<file path="src/rtl/cpu_control_unit_if.sv">
`default_nettype none
// ============================================================================
// cpu_control_unit_if : fetch, register-file and ALU bus of the control unit
// Revision 1.0 - initial release
// ============================================================================
interface cpu_control_unit_if #(
   parameter int PC_W = 8
);
   logic [PC_W-1:0] pc_out;
   logic            ir_en;
   logic [15:0]     ir_data;
   logic [2:0]      rf_addr;
   logic            rf_rd;
   logic            rf_wr;
   logic [7:0]      rf_din;
   logic [7:0]      rf_dout;
   logic [2:0]      alu_op;
   logic [7:0]      alu_a;
   logic [7:0]      alu_b;
   logic [7:0]      alu_out;
   logic            alu_cy;
   logic            alu_zero;
   logic            instr_done;
   logic            halted;

   modport master (
      output pc_out, ir_en, rf_addr, rf_rd, rf_wr, rf_din,
             alu_op, alu_a, alu_b, instr_done, halted,
      input  ir_data, rf_dout, alu_out, alu_cy, alu_zero
   );

   modport slave (
      input  pc_out, ir_en, rf_addr, rf_rd, rf_wr, rf_din,
             alu_op, alu_a, alu_b, instr_done, halted,
      output ir_data, rf_dout, alu_out, alu_cy, alu_zero
   );
endinterface
`default_nettype wire

</file>
<file path="src/rtl/cpu_control_unit.sv">
`default_nettype none
// ============================================================================
// cpu_control_unit : fetch/decode/execute sequencer for the 8-bit processor
// Revision 1.0 - initial release
// ============================================================================
module cpu_control_unit #(
   parameter int         PC_W      = 8,
   parameter logic [2:0] FLAG_ADDR = 3'b111
) (
   input logic                clk,
   input logic                rst_n,
   cpu_control_unit_if.master bus
);
   localparam logic [3:0] c_op_inv  = 4'b0101;
   localparam logic [3:0] c_op_load = 4'b1000;
   localparam logic [3:0] c_op_jz   = 4'b1001;
   localparam logic [3:0] c_op_hlt  = 4'b1100;
   localparam logic [3:0] c_op_jc   = 4'b1101;
   localparam logic [3:0] c_op_jnz  = 4'b1110;
   localparam logic [3:0] c_op_jmp  = 4'b1111;
   localparam logic [2:0] c_alu_add = 3'b000;
   localparam logic [2:0] c_alu_sub = 3'b001;
   localparam logic [2:0] c_alu_inv = 3'b101;

   typedef enum logic [2:0] {
      ST_FETCH, ST_RD_A, ST_RD_B, ST_EXEC, ST_WB, ST_WF, ST_BR, ST_HALT
   } state_t;

   state_t          r_state;
   logic [PC_W-1:0] r_pc;
   logic [3:0]      r_op;
   logic [1:0]      r_rd;
   logic [7:0]      r_imm;
   logic [7:0]      r_a;
   logic [7:0]      r_b;
   logic            r_cy;
   logic            r_z;

   logic [3:0]      w_f_op;
   logic [1:0]      w_f_rd;
   logic [7:0]      w_f_imm;
   logic [PC_W-1:0] w_pc_inc;
   logic            w_taken;
   logic [1:0]      w_unused_ir;

   function automatic logic is_nop(input logic [3:0] op);
      return op[3:1] == 3'b011;
   endfunction

   function automatic logic is_incdec(input logic [3:0] op);
      return op[3:1] == 3'b101;
   endfunction

   function automatic logic is_cbr(input logic [3:0] op);
      return (op == c_op_jnz) || (op == c_op_jc) || (op == c_op_jz);
   endfunction

   // First-operand address: the flags register for JC/JZ, rd for INC/DEC/JNZ.
   function automatic logic [2:0] rd_a_addr(input logic [3:0] op, input logic [1:0] rd,
                                            input logic [1:0] rs1);
      if (op == c_op_jc || op == c_op_jz)      return FLAG_ADDR;
      else if (is_incdec(op) || op == c_op_jnz) return {1'b0, rd};
      else                                     return {1'b0, rs1};
   endfunction

   assign w_f_op      = bus.ir_data[15:12];
   assign w_f_rd      = bus.ir_data[9:8];
   assign w_f_imm     = bus.ir_data[7:0];
   assign w_unused_ir = bus.ir_data[11:10];
   assign w_pc_inc    = r_pc + PC_W'(1);
   assign bus.alu_a   = r_a;
   assign bus.alu_b   = r_b;

   always_comb begin
      w_taken = 1'b0;
      case (r_op)
         c_op_jmp: w_taken = 1'b1;
         c_op_jnz: w_taken = (r_a != 8'h00);
         c_op_jc:  w_taken = r_a[7];
         c_op_jz:  w_taken = r_a[6];
         default:  w_taken = 1'b0;
      endcase
   end

   // Outputs are registered: each transition loads the output values of the
   // state being entered, so async reset clears rf_wr immediately.
   always_ff @(posedge clk or negedge rst_n) begin
      if (!rst_n) begin
         r_state        <= ST_FETCH;
         r_pc           <= '0;
         r_op           <= '0;
         r_rd           <= '0;
         r_imm          <= '0;
         r_a            <= '0;
         r_b            <= '0;
         r_cy           <= 1'b0;
         r_z            <= 1'b0;
         bus.pc_out     <= '0;
         bus.ir_en      <= 1'b0;
         bus.rf_addr    <= '0;
         bus.rf_rd      <= 1'b0;
         bus.rf_wr      <= 1'b0;
         bus.rf_din     <= '0;
         bus.alu_op     <= '0;
         bus.instr_done <= 1'b0;
         bus.halted     <= 1'b0;
      end else begin
         bus.pc_out     <= '0;
         bus.ir_en      <= 1'b0;
         bus.rf_addr    <= '0;
         bus.rf_rd      <= 1'b0;
         bus.rf_wr      <= 1'b0;
         bus.rf_din     <= '0;
         bus.alu_op     <= '0;
         bus.instr_done <= 1'b0;
         unique case (r_state)
            ST_FETCH: begin
               r_op  <= w_f_op;
               r_rd  <= w_f_rd;
               r_imm <= w_f_imm;
               if (w_f_op == c_op_load) begin
                  r_state        <= ST_WB;
                  bus.rf_wr      <= 1'b1;
                  bus.rf_addr    <= {1'b0, w_f_rd};
                  bus.rf_din     <= w_f_imm;
                  bus.instr_done <= 1'b1;
               end else if (is_nop(w_f_op) || w_f_op == c_op_jmp) begin
                  r_state        <= ST_BR;
                  bus.instr_done <= 1'b1;
               end else if (w_f_op == c_op_hlt) begin
                  r_state        <= ST_HALT;
                  bus.halted     <= 1'b1;
                  bus.instr_done <= 1'b1;
               end else begin
                  r_state     <= ST_RD_A;
                  bus.rf_rd   <= 1'b1;
                  bus.rf_addr <= rd_a_addr(w_f_op, w_f_rd, w_f_imm[5:4]);
               end
            end
            ST_RD_A: begin
               r_a <= bus.rf_dout;
               if (is_incdec(r_op)) begin
                  r_b        <= 8'd1;
                  r_state    <= ST_EXEC;
                  bus.alu_op <= r_op[0] ? c_alu_sub : c_alu_add;
               end else if (r_op == c_op_inv) begin
                  r_b        <= 8'd0;
                  r_state    <= ST_EXEC;
                  bus.alu_op <= c_alu_inv;
               end else if (is_cbr(r_op)) begin
                  r_state        <= ST_BR;
                  bus.instr_done <= 1'b1;
               end else begin
                  r_state     <= ST_RD_B;
                  bus.rf_rd   <= 1'b1;
                  bus.rf_addr <= {1'b0, r_imm[1:0]};
               end
            end
            ST_RD_B: begin
               r_b        <= bus.rf_dout;
               r_state    <= ST_EXEC;
               bus.alu_op <= r_op[2:0];
            end
            ST_EXEC: begin
               r_cy        <= bus.alu_cy;
               r_z         <= bus.alu_zero;
               r_state     <= ST_WB;
               bus.rf_wr   <= 1'b1;
               bus.rf_addr <= {1'b0, r_rd};
               bus.rf_din  <= bus.alu_out;
            end
            ST_WB: begin
               if (r_op == c_op_load) begin
                  r_pc       <= w_pc_inc;
                  r_state    <= ST_FETCH;
                  bus.ir_en  <= 1'b1;
                  bus.pc_out <= w_pc_inc;
               end else begin
                  r_state        <= ST_WF;
                  bus.rf_wr      <= 1'b1;
                  bus.rf_addr    <= FLAG_ADDR;
                  bus.rf_din     <= {r_cy, r_z, 6'b0};
                  bus.instr_done <= 1'b1;
               end
            end
            ST_WF: begin
               r_pc       <= w_pc_inc;
               r_state    <= ST_FETCH;
               bus.ir_en  <= 1'b1;
               bus.pc_out <= w_pc_inc;
            end
            ST_BR: begin
               r_pc       <= w_taken ? PC_W'(r_imm) : w_pc_inc;
               r_state    <= ST_FETCH;
               bus.ir_en  <= 1'b1;
               bus.pc_out <= w_taken ? PC_W'(r_imm) : w_pc_inc;
            end
            ST_HALT: begin
               bus.halted <= 1'b1;
            end
            default: r_state <= ST_FETCH;
         endcase
      end
   end
endmodule
`default_nettype wire

</file>
<file path="src/flat_wrapper.sv">
// flat-port wrapper written by rule: the top's interface ports become plain ports
module cpu_control_unit_flat 
#(
   parameter int         PC_W      = 8,
   parameter logic [2:0] FLAG_ADDR = 3'b111
)
  (clk, rst_n, bus_pc_out, bus_ir_en, bus_rf_addr, bus_rf_rd, bus_rf_wr, bus_rf_din, bus_alu_op, bus_alu_a, bus_alu_b, bus_instr_done, bus_halted, bus_ir_data, bus_rf_dout, bus_alu_out, bus_alu_cy, bus_alu_zero);
  cpu_control_unit_if #(.PC_W(PC_W)) bus_i ();
  input logic clk;
  input logic rst_n;
  output wire logic [$bits(bus_i.pc_out)-1:0] bus_pc_out;
  output wire logic [$bits(bus_i.ir_en)-1:0] bus_ir_en;
  output wire logic [$bits(bus_i.rf_addr)-1:0] bus_rf_addr;
  output wire logic [$bits(bus_i.rf_rd)-1:0] bus_rf_rd;
  output wire logic [$bits(bus_i.rf_wr)-1:0] bus_rf_wr;
  output wire logic [$bits(bus_i.rf_din)-1:0] bus_rf_din;
  output wire logic [$bits(bus_i.alu_op)-1:0] bus_alu_op;
  output wire logic [$bits(bus_i.alu_a)-1:0] bus_alu_a;
  output wire logic [$bits(bus_i.alu_b)-1:0] bus_alu_b;
  output wire logic [$bits(bus_i.instr_done)-1:0] bus_instr_done;
  output wire logic [$bits(bus_i.halted)-1:0] bus_halted;
  input wire logic [$bits(bus_i.ir_data)-1:0] bus_ir_data;
  input wire logic [$bits(bus_i.rf_dout)-1:0] bus_rf_dout;
  input wire logic [$bits(bus_i.alu_out)-1:0] bus_alu_out;
  input wire logic [$bits(bus_i.alu_cy)-1:0] bus_alu_cy;
  input wire logic [$bits(bus_i.alu_zero)-1:0] bus_alu_zero;
  assign bus_pc_out = bus_i.pc_out;
  assign bus_ir_en = bus_i.ir_en;
  assign bus_rf_addr = bus_i.rf_addr;
  assign bus_rf_rd = bus_i.rf_rd;
  assign bus_rf_wr = bus_i.rf_wr;
  assign bus_rf_din = bus_i.rf_din;
  assign bus_alu_op = bus_i.alu_op;
  assign bus_alu_a = bus_i.alu_a;
  assign bus_alu_b = bus_i.alu_b;
  assign bus_instr_done = bus_i.instr_done;
  assign bus_halted = bus_i.halted;
  assign bus_i.ir_data = bus_ir_data;
  assign bus_i.rf_dout = bus_rf_dout;
  assign bus_i.alu_out = bus_alu_out;
  assign bus_i.alu_cy = bus_alu_cy;
  assign bus_i.alu_zero = bus_alu_zero;
  cpu_control_unit #(.PC_W(PC_W), .FLAG_ADDR(FLAG_ADDR)) u_core (.clk(clk), .rst_n(rst_n), .bus(bus_i));
endmodule
</file>
<file path="config.mk">
export PLATFORM = ihp-sg13g2
export DESIGN_NAME = cpu_control_unit_flat
export DESIGN_NICKNAME = d
export VERILOG_FILES = /design/src/rtl/cpu_control_unit_if.sv /design/src/rtl/cpu_control_unit.sv /design/src/flat_wrapper.sv
export SDC_FILE = /design/constraint.sdc
export NUM_CORES = 1
export LEC_CHECK = 0
export BUFFER_PORTS_ARGS = -buffer_cell sg13g2_buf_2
export CAP_MARGIN = 15
export CORE_MARGIN = 20
export CORE_UTILIZATION = 54
export DETAILED_ROUTE_END_ITERATION = 7
export PLACE_DENSITY = 0.81
export SYNTH_ARGS = -nofsm -noshare
export SYNTH_HDL_FRONTEND = slang
export SYNTH_SLANG_ARGS = --single-unit
</file>
<file path="constraint.sdc">
create_clock -name clk -period 1.4 [get_ports clk]
set_clock_uncertainty 0.05 [all_clocks]
set_input_delay 0.14 -clock clk [delete_from_list [all_inputs] [get_ports clk]]
set_output_delay 0.14 -clock clk [all_outputs]
set_load 0.05 [all_outputs]
</file>
==> results.txt <==
fillers -> 455
count leader, synth -> dfrbpq_1
Logic pwr share -> 33.6%
top post-synthesis cells by count -> dfrbpq_1 (70), nand2_1 (43), inv_1 (25), mux2_1 (23)
FF/Latch Area -> 0.00343 sq mm
HPWL Detailed -> 8730 microns
Clock Latency Late Sink -> 0.34 ns
Die X -> 145 microns
TritonCTS clock tree -> built
P_int -> 5.87 mW
Layout Cells excl Fill -> 472
# H-tree levels -> 4
fmax -> 743 MHz
worst r2r path cells -> 6
final wirelength -> 12400 microns
ANT nets after route -> 0
sequential element share of the synthesized area -> 57.8%
WS Path Type -> reg -> reg
final RePlAce weighted congestion -> 0.540
Critical R2R Launch -> u_core.r_op[0]
hold depth -> 3
Core Box Area -> 0.0106 sq mm
clock share of power -> 16.9%
Avg WL per Cell -> 26.3 microns
global route overflow -> 0
share of cells above drive strength 1 -> 22.5%
Cells after Synth -> 316
area fraction of the dominant cell type after synthesis -> 57.8%
GRT Util Overall -> 8.13%
vias -> 2831
ranking of synthesized cells by area -> dfrbpq_1 (58%), mux2_1 (7.0%), nand2_1 (5.3%), a22oi_1 (3.3%), nand3_1 (3.1%)
Well Taps -> 0
maximum vdd drop -> 11.1 mV
Worst-path clk slew -> 0.03 ns
Worst R2R Setup Slack -> 0.05 ns
cell taking the most area after synthesis -> dfrbpq_1
RSZ-0062 raised after global routing -> no
hold path startpoint -> bus_ir_data[14]
Min-Delay Path Class -> in -> reg
Metal4 wire length -> 410 microns
fin nets -> 500
Vias per Instance -> 6.00
# setup viols final -> 0
area delta synth->final -> 29.8%
area of the multi-input gates -> 0.00221 sq mm
Max Cap Viol -> 0
Initial Utilization -> 55.8%
worst path required time -> 1.57 ns
CTS Buf Count -> 17
Slew headroom -> 90.5%
Fin Setup TNS -> 0 ns
Final Max Tran Viols -> 0
Seq cells post-synth -> 70
synth warn -> 1
Metal3 wire length -> 4880 microns
row count -> 27
Ports -> 79
WHS Endpoint -> u_core.r_op[2]
root buf cell -> buf_4
first-pass GRT wire length -> 19100 microns
vias in the first global route -> 2857
Ant. Diodes -> 0
Die ar. -> 0.0210 sq mm
Iter 0 DRT Violations -> 155
Worst Path Arrival -> 1.51 ns
Tmin final -> 1.35 ns
Pwr per Cell Area -> 1110 mW/mm^2
CP Capture Type -> flop
Seq pwr share -> 49.6%
Static Leakage -> 247 nW
die height -> 145 microns
max-fanout violation count -> 1
Net Sw Frac -> 31.4%
Slew @ Worst Pin -> 0.239 ns
Remaining DRCs -> 0
crit path launch type -> flop
CTS sink count -> 70
failing checks -> fanout limit
Port Buffers -> 76
Cells after DPL -> 412
initial antenna violation count -> 0
DRT Pass-1 Iters -> 4
Crit Reg-Reg Endpoint -> u_core.r_pc[3]
Most used DFF post-synth -> dfrbpq_1
Avg Cell Area, Syn -> 18.8 sq um
final worst-path cycle share -> 96.2%
Final Hold Viols -> 0
Post-Syn Nets -> 352
status -> complete, but fails checks
wl on Metal2 -> 7110 microns
clock buffer depth -> 2
critical path fanouts, max -> 7
switching power total -> 2.68 mW
library cells used by synthesis -> 30
largest net degree at the start of global routing -> 17
Post-Synthesis Cell Area -> 0.00593 sq mm
cell type report:
cell class / instances / share of cell area [%]
Clock buffer: 17 / 5.09
Inverter: 25 / 1.77
Sequential cell: 70 / 44.6
Clock inverter: 10 / 0.707
Timing Repair Buffer: 143 / 19.2
Multi-Input combinational cell: 207 / 28.7
registers in the layout, summed over array words and instances (netlist names):
register and cells:
u_core.bus.alu_a 8, u_core.bus.alu_b 8, u_core.bus.pc_out 8, u_core.bus.rf_din 8
u_core.r_imm 8, u_core.r_pc 8, u_core.r_op 4, u_core.bus.alu_op 3
u_core.bus.rf_addr 3, u_core.r_state 3, u_core.r_rd 2, u_core.bus.halted 1
u_core.bus.instr_done 1, u_core.bus.ir_en 1, u_core.bus.rf_rd 1, u_core.bus.rf_wr 1
u_core.r_cy 1, u_core.r_z 1
layer usage:
| layer | vias up | part of all wire, % | global-route usage [%] |
|---|---|---|---|
| Metal1 | 1446 | - | - |
| Metal2 | 1308 | 57 | 23.2 |
| Metal3 | 77 | 39 | 10.9 |
| Metal4 | 0 | 3.3 | 0 |
| Metal5 | - | 0 | 0 |
power groups by stage:
stage	registers [mW]	logic, mW	clock network, mW
finish	4.24	2.87	1.44
floorplan	4.86	1.41	0
CTS	4.22	2.86	1.45
global route	4.30	3.08	1.54
detailed placement	4.23	2.79	0
global placement	4.21	2.73	0
metrics by stage:
stage          area [sq um]  total power [mW]  setup slack (ns)  utilization, %  hold WS, ns
3_5_place_dp           6700              7.03            0.0875            63.0        0.243
6_report               7690              8.55            0.0536            72.4       0.0671
5_1_grt                7690              8.93           0.00651            72.4       0.0580
3_3_place_gp           6700              6.94             0.169            63.0        0.238
2_1_floorplan          5930              6.27             0.193               -        0.186
4_1_cts                7650              8.53            0.0716            72.0       0.0227
layout by cell type (no fill, tap or decap), drive strengths merged, types with 10 or more instances in the layout:
cell type    synthesis  routed
buf                 14     128
dfrbpq              70      70
nand2               43      43
inv                 25      35
dlygate4sd3          0      32
mux2                25      25
o21ai               20      20
nand3               20      20
a22oi               18      18
nor2                10      10
cell families after synthesis:
family	after synthesis	share of synthesized area, %
multiplexers	25	7.71
XOR/XNOR	8	1.96
flip-flops	70	57.8
AO/OA/AOI/OAI	52	9.11
buffers and inverters	39	5.26
AND/OR/NAND/NOR	122	18.1
worst max-delay path, cell delays in order (launching register included):
cell and delay, ns:
dfrbpq_1 0.27, nor2b_1 0.23, and3_1 0.17, a21o_1 0.13, buf_2 0.14, mux2_1 0.19, nand3_1 0.05
worst max path at each step:
stage                        startpoint                    to  slack, ns
floorplan           u_core.bus.alu_a[7]        u_core.r_pc[2]       0.19
global route             u_core.r_op[0]        u_core.r_pc[3]      0.007
global placement         u_core.r_op[0]  u_core.bus.pc_out[3]       0.17
CTS                 u_core.bus.alu_a[7]        u_core.r_pc[3]       0.07
finish                   u_core.r_op[0]        u_core.r_pc[3]       0.05
detailed placement       u_core.r_op[0]        u_core.r_pc[3]       0.09
repair_timing:
item                       4_1_cts  5_1_grt
hold buffers                    31        1
hold endpoints to repair        38        1
setup buffers                    0        1
gates resized for setup          0        4
setup endpoints to repair        0        6
Note: power is estimated with default switching activity, not from simulation.
